==> src/rtl/snoop_initiator.sv <==
// Snoop initiator: one AC snoop, its CR response and an optional CD line; CR timeout via SNOOP_INITIATOR_TIMEOUT_EN.
// Latency: accept to rsp_valid is 3 cycles without data, 3+CD_BEATS with data (zero-wait peers).
// Backpressure: one snoop in flight; AC and rsp hold stable until ready; CR and CD are always ready in their states.
module snoop_initiator #(
    parameter int ADDR_WIDTH     = 32,
    parameter int DATA_WIDTH     = 32,
    parameter int CRRESP_WIDTH   = 5,
    parameter int AW_LEN         = 3,
    parameter int CD_BEATS       = AW_LEN + 1,
    parameter int TIMEOUT_CYCLES = 256
) (
    input  logic                           clk,
    input  logic                           resetn,
    input  logic                           req_valid,
    output logic                           req_ready,
    input  logic [ADDR_WIDTH-1:0]          req_addr,
    input  logic                           req_unique,
    output logic                           ac_valid,
    input  logic                           ac_ready,
    output logic [ADDR_WIDTH-1:0]          ac_addr,
    output logic [3:0]                     ac_snoop,
    output logic [2:0]                     ac_prot,
    input  logic                           cr_valid,
    output logic                           cr_ready,
    input  logic [CRRESP_WIDTH-1:0]        cr_resp,
    input  logic                           cd_valid,
    output logic                           cd_ready,
    input  logic [DATA_WIDTH-1:0]          cd_data,
    input  logic                           cd_last,
    output logic                           rsp_valid,
    input  logic                           rsp_ready,
    output logic                           rsp_has_data,
    output logic                           rsp_dirty,
    output logic                           rsp_shared,
    output logic                           rsp_err,
    output logic                           rsp_timeout,
    output logic [CD_BEATS*DATA_WIDTH-1:0] rsp_data
);
    localparam int CNT_W = $clog2(CD_BEATS + 1);

    typedef enum logic [2:0] {IDLE, SEND_AC, WAIT_CR, RECV_CD, RESPOND} state_t;

    typedef struct packed {
        logic has_data;
        logic dirty;
        logic shared;
        logic err;
    } flags_t;

    state_t                        state_q, state_d;
    logic [ADDR_WIDTH-1:0]         ac_addr_q, ac_addr_d;
    logic [3:0]                    ac_snoop_q, ac_snoop_d;
    flags_t                        flags_q, flags_d;
    logic [CNT_W-1:0]              cnt_q, cnt_d;
    logic [CD_BEATS*DATA_WIDTH-1:0] data_q, data_d;
    logic                          cr_unused;

`ifdef SNOOP_INITIATOR_TIMEOUT_EN
    localparam int TO_W = $clog2(TIMEOUT_CYCLES + 1);
    logic [TO_W-1:0] to_q, to_d;
    logic            timeout_q, timeout_d;
`endif

    assign cr_unused = ^cr_resp;

    always_comb begin
        state_d    = state_q;
        ac_addr_d  = ac_addr_q;
        ac_snoop_d = ac_snoop_q;
        flags_d    = flags_q;
        cnt_d      = cnt_q;
        data_d     = data_q;
`ifdef SNOOP_INITIATOR_TIMEOUT_EN
        to_d       = to_q;
        timeout_d  = timeout_q;
`endif
        case (state_q)
            IDLE: begin
                if (req_valid) begin
                    ac_addr_d  = req_addr;
                    ac_snoop_d = req_unique ? 4'b0111 : 4'b0010;
                    flags_d    = '0;
                    cnt_d      = '0;
                    data_d     = '0;
`ifdef SNOOP_INITIATOR_TIMEOUT_EN
                    timeout_d  = 1'b0;
`endif
                    state_d    = SEND_AC;
                end
            end
            SEND_AC: begin
                if (ac_ready) begin
`ifdef SNOOP_INITIATOR_TIMEOUT_EN
                    to_d = '0;
`endif
                    state_d = WAIT_CR;
                end
            end
            WAIT_CR: begin
                // A CR arriving on the last allowed cycle beats the timeout
                if (cr_valid) begin
                    flags_d.has_data = cr_resp[0];
                    flags_d.dirty    = cr_resp[2];
                    flags_d.shared   = cr_resp[3];
                    flags_d.err      = 1'b0;
                    cnt_d            = '0;
`ifdef SNOOP_INITIATOR_TIMEOUT_EN
                    timeout_d        = 1'b0;
`endif
                    state_d          = cr_resp[0] ? RECV_CD : RESPOND;
                end
`ifdef SNOOP_INITIATOR_TIMEOUT_EN
                else if (to_q == TO_W'(TIMEOUT_CYCLES - 1)) begin
                    flags_d   = '0;
                    timeout_d = 1'b1;
                    state_d   = RESPOND;
                end else begin
                    to_d = to_q + 1'b1;
                end
`endif
            end
            RECV_CD: begin
                if (cd_valid) begin
                    // Surplus beats are drained; the counter saturates at CD_BEATS
                    if (cnt_q < CNT_W'(CD_BEATS)) begin
                        data_d[int'(cnt_q)*DATA_WIDTH +: DATA_WIDTH] = cd_data;
                        cnt_d = cnt_q + 1'b1;
                    end
                    if (cd_last) begin
                        flags_d.err = (cnt_q != CNT_W'(CD_BEATS - 1));
                        state_d     = RESPOND;
                    end
                end
            end
            RESPOND: begin
                if (rsp_ready) begin
                    state_d = IDLE;
                end
            end
            default: state_d = IDLE;
        endcase
    end

    always_ff @(posedge clk) begin
        if (!resetn) begin
            state_q    <= IDLE;
            ac_addr_q  <= '0;
            ac_snoop_q <= '0;
            flags_q    <= '0;
            cnt_q      <= '0;
            data_q     <= '0;
`ifdef SNOOP_INITIATOR_TIMEOUT_EN
            to_q       <= '0;
            timeout_q  <= 1'b0;
`endif
        end else begin
            state_q    <= state_d;
            ac_addr_q  <= ac_addr_d;
            ac_snoop_q <= ac_snoop_d;
            flags_q    <= flags_d;
            cnt_q      <= cnt_d;
            data_q     <= data_d;
`ifdef SNOOP_INITIATOR_TIMEOUT_EN
            to_q       <= to_d;
            timeout_q  <= timeout_d;
`endif
        end
    end

    assign req_ready    = (state_q == IDLE);
    assign ac_valid     = (state_q == SEND_AC);
    assign cr_ready     = (state_q == WAIT_CR);
    assign cd_ready     = (state_q == RECV_CD);
    assign rsp_valid    = (state_q == RESPOND);
    assign ac_addr      = ac_addr_q;
    assign ac_snoop     = ac_snoop_q;
    assign ac_prot      = 3'b000;
    assign rsp_has_data = flags_q.has_data;
    assign rsp_dirty    = flags_q.dirty;
    assign rsp_shared   = flags_q.shared;
    assign rsp_err      = flags_q.err;
    assign rsp_data     = data_q;
`ifdef SNOOP_INITIATOR_TIMEOUT_EN
    assign rsp_timeout  = timeout_q;
`else
    assign rsp_timeout  = 1'b0;
`endif

endmodule
==> config.mk <==
export PLATFORM = asap7
export DESIGN_NAME = snoop_initiator
export DESIGN_NICKNAME = d
export VERILOG_FILES = /design/src/rtl/snoop_initiator.sv
export SDC_FILE = /design/constraint.sdc
export NUM_CORES = 1
export LEC_CHECK = 0
export BUFFER_PORTS_ARGS = -buffer_cell BUFx2_ASAP7_75t_R
export CAP_MARGIN = 5
export CORE_MARGIN = 1.5
export CORE_UTILIZATION = 40
export CORNER = TC
export DETAILED_ROUTE_END_ITERATION = 10
export HOLD_SLACK_MARGIN = 12.0
export PLACE_DENSITY = 0.69
export SLEW_MARGIN = 10
export SYNTH_ARGS = -nofsm -noshare
export SYNTH_HDL_FRONTEND = slang
export SYNTH_SLANG_ARGS = --single-unit
==> constraint.sdc <==
# times in ps, capacitances in fF
create_clock -name clk -period 240 [get_ports clk]
set_input_delay 36 -clock clk [delete_from_list [all_inputs] [get_ports clk]]
set_output_delay 36 -clock clk [all_outputs]
set_load 10 [all_outputs]
## Word-level counts from Yosys, hierarchy flattened

Index checks and enable logic that the tools add are counted.

| word-level totals | value |
|---|---|
| register bits after elaboration | 174 |
| bits of input ports | 78 |
| output and inout bits | 177 |

| operators by class | value |
|---|---|
| reductions and logical operators | 10 |
| add/subtract/negate cells | 2 |
| $lt $le $gt $ge | 1 |
| shift operators | 2 |
| muxes and demuxes | 25 |
| eq/ne operators | 12 |

Operators with widths:

| kind | count |
|---|---|
| $mux 128 | 3 |
| $pmux 128 s2 | 1 |
| $bwmux 128 | 1 |
| $shift 32x33->128 const A | 1 |
| $shiftx 32x33->128 | 1 |
| $mux 3 | 12 |
| $neg 8->33 | 1 |
| $pmux 3 s5 | 1 |
| $reduce_and 5->1 | 2 |
| $pmux 3 s3 | 1 |
| $mux 4 | 2 |
| $ne 2x1->1 const B | 4 |
| $eq 3x2->1 const B | 2 |
| $ne 2x2->1 const B | 3 |
| $pmux 3 s2 | 1 |
| $reduce_and 6->1 | 1 |
| $reduce_and 4->1 | 1 |
| $reduce_bool 2->1 | 2 |
| $add 3x1->3 const B | 1 |
| $eq 3x1->1 const B | 1 |
| $eq 3x3->1 const B | 1 |
| $logic_not 3->1 | 1 |
| $lt 3x3->1 const B | 1 |
| $ne 3x2->1 const B | 1 |
| 5 further kinds | 6 |

## Longest topological paths before layout

Gate-level depths: netlist (run 1).

| logic depth | value |
|---|---|
| depth after elaboration | 6 |
| depth in mapped cells | 7 |

## Worst setup path before layout (run 1)

OpenSTA, ideal clock, no wires.

| timing path | value |
|---|---|
| path kind | reg2reg |
| start point | register state_q[1] |
| end point | register state_q[0] |
| slack | -35.8 ps |
| cell stages (with the launch flop) | 7 |
| arrival time | 257.9 ps |
| buffers on the path | 1 |
| required time | 222.1 ps |
| setup time | 17.9 ps |
| cell sequence | DFFHQNx1 INVx4 BUFx12f AND3x1 AND2x2 OA211x2 OA21x2 |

| on the way | value |
|---|---|
| longest elaborated chain between the ends | 3 |
| elaborated cells between the ends (all ways) | 13 |
| those cells by class | eq/ne: 10; mux: 1; reduce/logical: 2 |

Ends and longest elaborated chain:

| item | RTL line | source |
|---|---|---|
| from (decl) | 50 | `state_t state_q, state_d;` |
| from (signal assigned) | 157 | `state_q <= state_d;` |
| $eq 3x2->1 * | n/a |  |
| named net cr_ready | 24 | `output logic cr_ready,` |
| $ne 2x2->1 (no source line) | n/a |  |
| $reduce_and 6->1 (no source line) | n/a |  |

Mark *: on every way through the listed nets, which the timed path passes. The rest lies on a longest branch.
A chain may end at the register's enable or synchronous reset.

## Worst setup path after layout (run 1)

| timing path | value |
|---|---|
| start point | register state_q[2] |
| end point | output port cr_ready |

| on the way | value |
|---|---|
| longest elaborated chain between the ends | 1 |

Ends and longest elaborated chain:

| item | RTL line | source |
|---|---|---|
| $eq 3x2->1 | 172 | `assign cr_ready = (state_q == WAIT_CR);` |
| to (decl) | 24 |  |

No other way between the ends.

==> flow_summary.json, run 1 <==
{
  "outcome": "complete, but fails checks",
  "violations": "setup timing",
  "syn_area_um2": 92.6,
  "final_common_cell": "BUFx2",
  "drtIter0Drc": 309,
  "design.die.area_um2": 332,
  "powerDensity_mw_per_mm2": 20300,
  "grt_max_degree": 44,
  "fin_crit_ps": 284,
  "htree_levels": 4,
  "worstHoldPathType": "input pin to flip-flop",
  "drc": 0,
  "synth_top_cell_by_area": "DFFHQNx1",
  "worst-setup-path-type": "flip-flop to output port",
  "hold_path_depth": 4,
  "nFillCells": 1097,
  "layout_setup_ws_ps": -44.2,
  "worstMarginPinSlew_ps": 111,
  "portBuffers": 247,
  "drtAntennaViolNets": 0,
  "placeableCoreArea_um2": 225,
  "grt_usage_pct": 9.74,
  "cts_tree": "done",
  "path_clk_slew_ps": 19,
  "start_util_pct": 41.1,
  "grtUsagem4_pct": 4.71,
  "busiest_layer": "M2",
  "via_per_inst": 6.82,
  "relSlewSlack_pct": 65.4,
  "finalCritPeriodShare_pct": 118,
  "final_cells": 1271,
  "grt_pass1_wl_mm": 4.08,
  "pin_count": 255,
  "drtPass1Iterations": 4,
  "ff2ff_setup_slack_ps": -44,
  "p_leak_nw": 140,
  "critical_path.startpoint_type": "flip-flop",
  "syn_inst": 677,
  "grt-ovfl-total": 0,
  "synth-seq-cells": 172,
  "wl_per_cell_um": 2.24,
  "grt_use_m3_pct": 19.2,
  "rows": 55,
  "peakVddDrop_mv": 6.78,
  "min_to": "rsp_data[0]",
  "cts-root-buf": "BUFx4",
  "setup_viol": 169,
  "antennaDiodeCount": 0,
  "layout-drive-gt1-share_pct": 52.8,
  "hold_start": "cd_data[0]",
  "ys_warn_count": 1,
  "finClkSkew_ps": 6.07,
  "clockBufferDepth": 2,
  "vias": 8669,
  "hold_viol": 0,
  "final_max_slew_viol_count": 0,
  "path_max_fanout": 4,
  "yosys.area.top_type_share_pct": 54.2,
  "avgSynthCellArea_um2": 0.137,
  "max_cap_viol_count": 0,
  "ys_types": 26,
  "rr_endpoint": "rsp_data[72]",
  "hpwl_mm": 1.78,
  "clock_latency_ps": 85,
  "synth-seq-area-share_pct": 54.2,
  "final_nets": 1226,
  "use_m2_pct": 20.5,
  "dp_cells": 1017,
  "multi_input_area_um2": 29.3,
  "arrival_ps": 248,
  "fmax_ghz": 3.52,
  "layout_common_cells": "425 x BUFx2, 172 x INVx1, 171 x DFFHQNx1, 131 x AO32x1, 47 x BUFx6f",
  "rr_worst_depth": 9,
  "required_ps": 204,
  "rsz0062_at_grt": "true",
  "wl_mm": 2.84,
  "area_growth_pct": 50.4,
  "fp.dieW_um": 18.2,
  "reg2reg_from": "state_q[0]",
  "cts_sinks": 172,
  "cts_buffers": 17,
  "die_h_um": 18.2,
  "power_mw": 2.83,
  "setup.worst_path.end_class": "output port",
  "grt_pass1_vias": 7838,
  "area.sequential_um2": 50.2,
  "dpl_worst_slack_ps": -4.48,
  "globalplace.congestion": 0.556,
  "ys_top_cells_by_area": "DFFHQNx1 54%, AO32x1 17%, INVx1 8.2%, OA211x2 4.7%, BUFx2 3.5%"
}
## power by group
group | switching [mW] | total, mW | internal (mW)
sequential | 0.0222 | 0.974 | 0.952
combinational | 0.597 | 1.10 | 0.500
clock | 0.374 | 0.759 | 0.385
total | 0.994 | 2.83 | 1.84
## cell usage after synthesis
cell and number:
NOR2x1 2, OR4x1 1, AND3x1 9, OAI21x1 4
NAND2x1 6, INVx4 1, AO32x1 131, AO22x1 2
OR2x2 1, INVx2 1, BUFx3 6, AND2x2 8
AOI21x1 4, DFFHQNx1 172, BUFx12f 1, NAND3x1 1
AO21x1 35, OA21x2 10, BUFx6f 13, OR3x1 8
AND4x1 4, BUFx2 45, INVx1 173, AND3x4 1
TIELOx1 1, OA211x2 37
## critical path, stage by stage (launching register included)
cell and delay [ps]:
DFFHQNx1 65, BUFx3 30, BUFx6f 18, AND3x4 26
BUFx12f 20
## sequential cells by signal, summed over array words and instances (netlist names)
name,flops
ac_addr,32
rsp_shared,1
rsp_data,128
rsp_err,1
ac_snoop,2
state_q,3
rsp_dirty,1
cnt_q,3
rsp_has_data,1
## final cells by class
| class | instances | area share, % |
|---|---|---|
| Sequential cell | 172 | 36.0 |
| Timing Repair Buffer | 513 | 30.4 |
| Multi-Input combinational cell | 264 | 21.1 |
| Inverter | 175 | 5.55 |
| Clock buffer | 20 | 2.90 |
| Tap cell | 110 | 2.30 |
| Clock inverter | 12 | 1.60 |
| Tie cell | 5 | 0.157 |
## how the worst max path moves through the flow
| stage | slack (ps) | startpoint | end |
|---|---|---|---|
| 2_1_floorplan | -19 | state_q[1] | rsp_data[66] |
| 3_3_place_gp | -2 | state_q[1] | rsp_data[96] |
| 3_5_place_dp | -4 | state_q[1] | rsp_data[99] |
| 4_1_cts | -45 | state_q[2] | cr_ready |
| 5_1_grt | -54 | state_q[2] | cr_ready |
| 6_report | -44 | state_q[2] | cr_ready |
## cell families (layout without fill, tap and decap cells)
| kind of cell | count (synthesis) | in the layout | synth area share (%) |
|---|---|---|---|
| buf+inv | 240 | 720 | 14.8 |
| compound gates | 223 | 223 | 26.9 |
| flops | 172 | 172 | 54.2 |
| simple gates | 41 | 41 | 4.16 |
| other cells | 1 | 5 | 0.0472 |
## layer usage
layer	up-vias	wire length (um)
M7	-	0
M6	0	2
M5	3	152
M4	168	403
M3	683	1320
M2	4524	957
M1	3291	-
## stage by stage
step	instance area (um^2)	setup TNS [ps]	hold slack, ps	util [%]
2_1_floorplan	93.2	-2282	46.4	-
3_3_place_gp	113	-39.8	53.8	50.1
3_5_place_dp	113	-93.1	53.8	50.1
4_1_cts	135	-4016	12.3	60.1
5_1_grt	139	-6524	12.1	61.8
6_report	139	-5082	15.6	61.8
## what timing repair did
action,CTS,global route
gates cloned,4,7
hold buffers,167,21
pin swaps,60,38
endpoints found under the hold margin,170,28
setup buffers,17,9
endpoints found under the setup margin,38,147
gates resized for setup,60,38
Power figures use the tool's default switching activity.
==> run 2, diff against run 1 <==
--- a/config.mk
+++ b/config.mk
@@ -5,7 +5,7 @@
 export SDC_FILE = /design/constraint.sdc
 export NUM_CORES = 1
 export LEC_CHECK = 0
-export BUFFER_PORTS_ARGS = -buffer_cell BUFx2_ASAP7_75t_R
+export BUFFER_PORTS_ARGS = -buffer_cell BUFx4_ASAP7_75t_R
 export CAP_MARGIN = 5
 export CORE_MARGIN = 1.5
 export CORE_UTILIZATION = 40
==> constraint.sdc (replaced) <==
# times in ps, capacitances in fF
create_clock -name clk -period 240 [get_ports clk]
set_input_delay 12 -clock clk [delete_from_list [all_inputs] [get_ports clk]]
set_output_delay 12 -clock clk [all_outputs]
set_load 10 [all_outputs]
==> run 2 against run 1 <==
  * The run still ends with setup timing unresolved
  * Clock-buffer cell count up 1
  * Hold slack better by 0.097 ps
  * Global-route usage up 0.27 points
  * Clock skew about the same
  * Non-clock buffer count up 45
  * Total power up 2.5%
  * Cell area up 7.6%
  * Fmax up 8.4%
==> flow_summary.json, run 2 (synthesized netlist as in run 1, its figures left out) <==
{
  "seqPwrFrac_pct": 33.6,
  "hold_path_depth": 5,
  "rr_worst_depth": 7,
  "required_ps": 309,
  "power_mw": 2.90,
  "vias": 8989,
  "cts-root-buf": "BUFx4",
  "layout-drive-gt1-share_pct": 54.5,
  "max_cap_viol_count": 0,
  "cts_tree": "done",
  "finalCritPeriodShare_pct": 109,
  "drtAntennaViolNets": 0,
  "fin_tns_setup_ps": -1997,
  "setup.worst_path.end_class": "flip-flop",
  "path_max_fanout": 9,
  "cts_buffers": 17,
  "placeableCoreArea_um2": 225,
  "p_leak_nw": 163,
  "outcome": "complete, but fails checks",
  "power_frac_clock_pct": 26.6,
  "final_max_slew_viol_count": 0,
  "rows": 55,
  "layout_setup_ws_ps": -22.2,
  "design.die.area_um2": 332,
  "portBuffers": 247,
  "setup_viol": 138,
  "area_growth_pct": 61.9,
  "powerDensity_mw_per_mm2": 19400,
  "final_nets": 1271,
  "hold_viol": 0,
  "drtPass1Iterations": 4,
  "grt_max_degree": 48,
  "violations": "setup timing",
  "worst-setup-path-type": "flip-flop to flip-flop",
  "path_clk_slew_ps": 18,
  "worstMarginPinSlew_ps": 103,
  "finClkSkew_ps": 6.03,
  "grt_pass1_vias": 7873,
  "hold_start": "cd_data[30]",
  "ff2ff_setup_slack_ps": -22,
  "globalplace.congestion": 0.547,
  "hpwl_mm": 1.82,
  "pwr-share-comb_pct": 39.8,
  "grt-ovfl-total": 0,
  "htree_levels": 4,
  "drc": 0,
  "antennaDiodeCount": 0,
  "die_h_um": 18.2,
  "relSlewSlack_pct": 67.7,
  "fp.dieW_um": 18.2,
  "fin_crit_ps": 262,
  "pin_count": 255,
  "wl_per_cell_um": 2.23,
  "peakVddDrop_mv": 7.22,
  "reg2reg_from": "state_q[0]",
  "post-route-util_pct": 66.5,
  "layout_common_cells": "243 x BUFx4, 243 x BUFx2, 173 x INVx1, 171 x DFFHQNx1, 131 x AO32x1",
  "critical_path.startpoint_type": "flip-flop",
  "rr_endpoint": "rsp_data[119]",
  "fmax_ghz": 3.81,
  "largest_register_ff_count": 128,
  "clockBufferDepth": 2,
  "worstHoldPathType": "input pin to flip-flop",
  "sw_frac_of_total_pct": 34.3,
  "p_int_mw": 1.91,
  "rsz0062_at_grt": "true",
  "start_util_pct": 41.1,
  "grt_usage_pct": 10.0,
  "wl_mm": 2.93,
  "dpl_worst_slack_ps": -3.53,
  "p_sw_mw": 0.995,
  "via_per_inst": 6.83,
  "cts_sinks": 172,
  "clock_latency_ps": 85,
  "drtIter0Drc": 196,
  "grt_pass1_wl_mm": 4.18,
  "min_to": "rsp_data[30]",
  "arrival_ps": 331
}
==> run 2: cell types whose count changed in the layout (fill, tap and decap cells not counted), sizes merged <==
| cell | delta |
|---|---|
| BUF | +46 |
| INV | -1 |
==> run 2: worst max-delay path by stage <==
| stage | start | endpoint | slack (ps) | cells after the start |
|---|---|---|---|---|
| 4_1_cts | state_q[1] | rsp_valid | -19 | 4 |
| 2_1_floorplan | state_q[1] | rsp_data[66] | -19 | 7 |
| 5_1_grt | state_q[0] | rsp_data[119] | -29 | 7 |
| 3_3_place_gp | state_q[1] | rsp_data[101] | -2 | 6 |
| 6_report | state_q[0] | rsp_data[119] | -22 | 7 |
| 3_5_place_dp | state_q[1] | rsp_data[80] | -4 | 6 |
==> run 2: timing repair <==
action                                  in CTS  in global routing
resized for setup                           56                 24
endpoints found under the setup margin      53                162
setup buffers                               14                  3
cloned                                       5                  4
pin swaps                                   97                 30
hold buffers                               214                 29
hold endpoints to repair                   172                 38
==> run 2: critical path: stages (launching register included) <==
cell      delay [ps]
DFFHQNx1          62
BUFx6f            26
BUFx12f           18
AND3x1            17
OAI21x1           21
OA21x2            46
BUFx6f            28
AO32x1            26
==> run 2: power by group through the flow <==
stage	logic [mW]	registers (mW)	clock network [mW]
after floorplan	0.675	1.00	0
after global placement	0.878	1.01	0
after detailed placement	0.880	1.01	0
after CTS	1.08	0.975	0.779
after global routing	1.19	0.976	0.800
final	1.16	0.975	0.772
==> run 2: metrics by stage <==
step,area [um^2],hold slack (ps),cells
after global routing,150,12.0,1316
final,150,15.7,1316
after detailed placement,120,49.6,1015
after floorplan,93.2,22.4,681
after global placement,120,49.4,1015
after CTS,146,-2.94,1280
==> run 2: per-layer routing <==
metal / routed length [um] / GRT usage [%]
M2: 994 / 21.5
M3: 1350 / 19.4
M4: 421 / 4.67
M5: 168 / 3.57
M6: 0 / 0
M7: 0 / 0
==> run 2: final cells by class <==
class                   count  area (um^2)
flip-flops and latches    172         50.2
fillers                  1027         75.5
tie cells                   5        0.219
multi-input cells         264         29.4
repair buffers            558         52.7
clock inverters            11         2.20
well taps                 110         3.21
clock buffers              21         4.24
inverters                 175         7.71
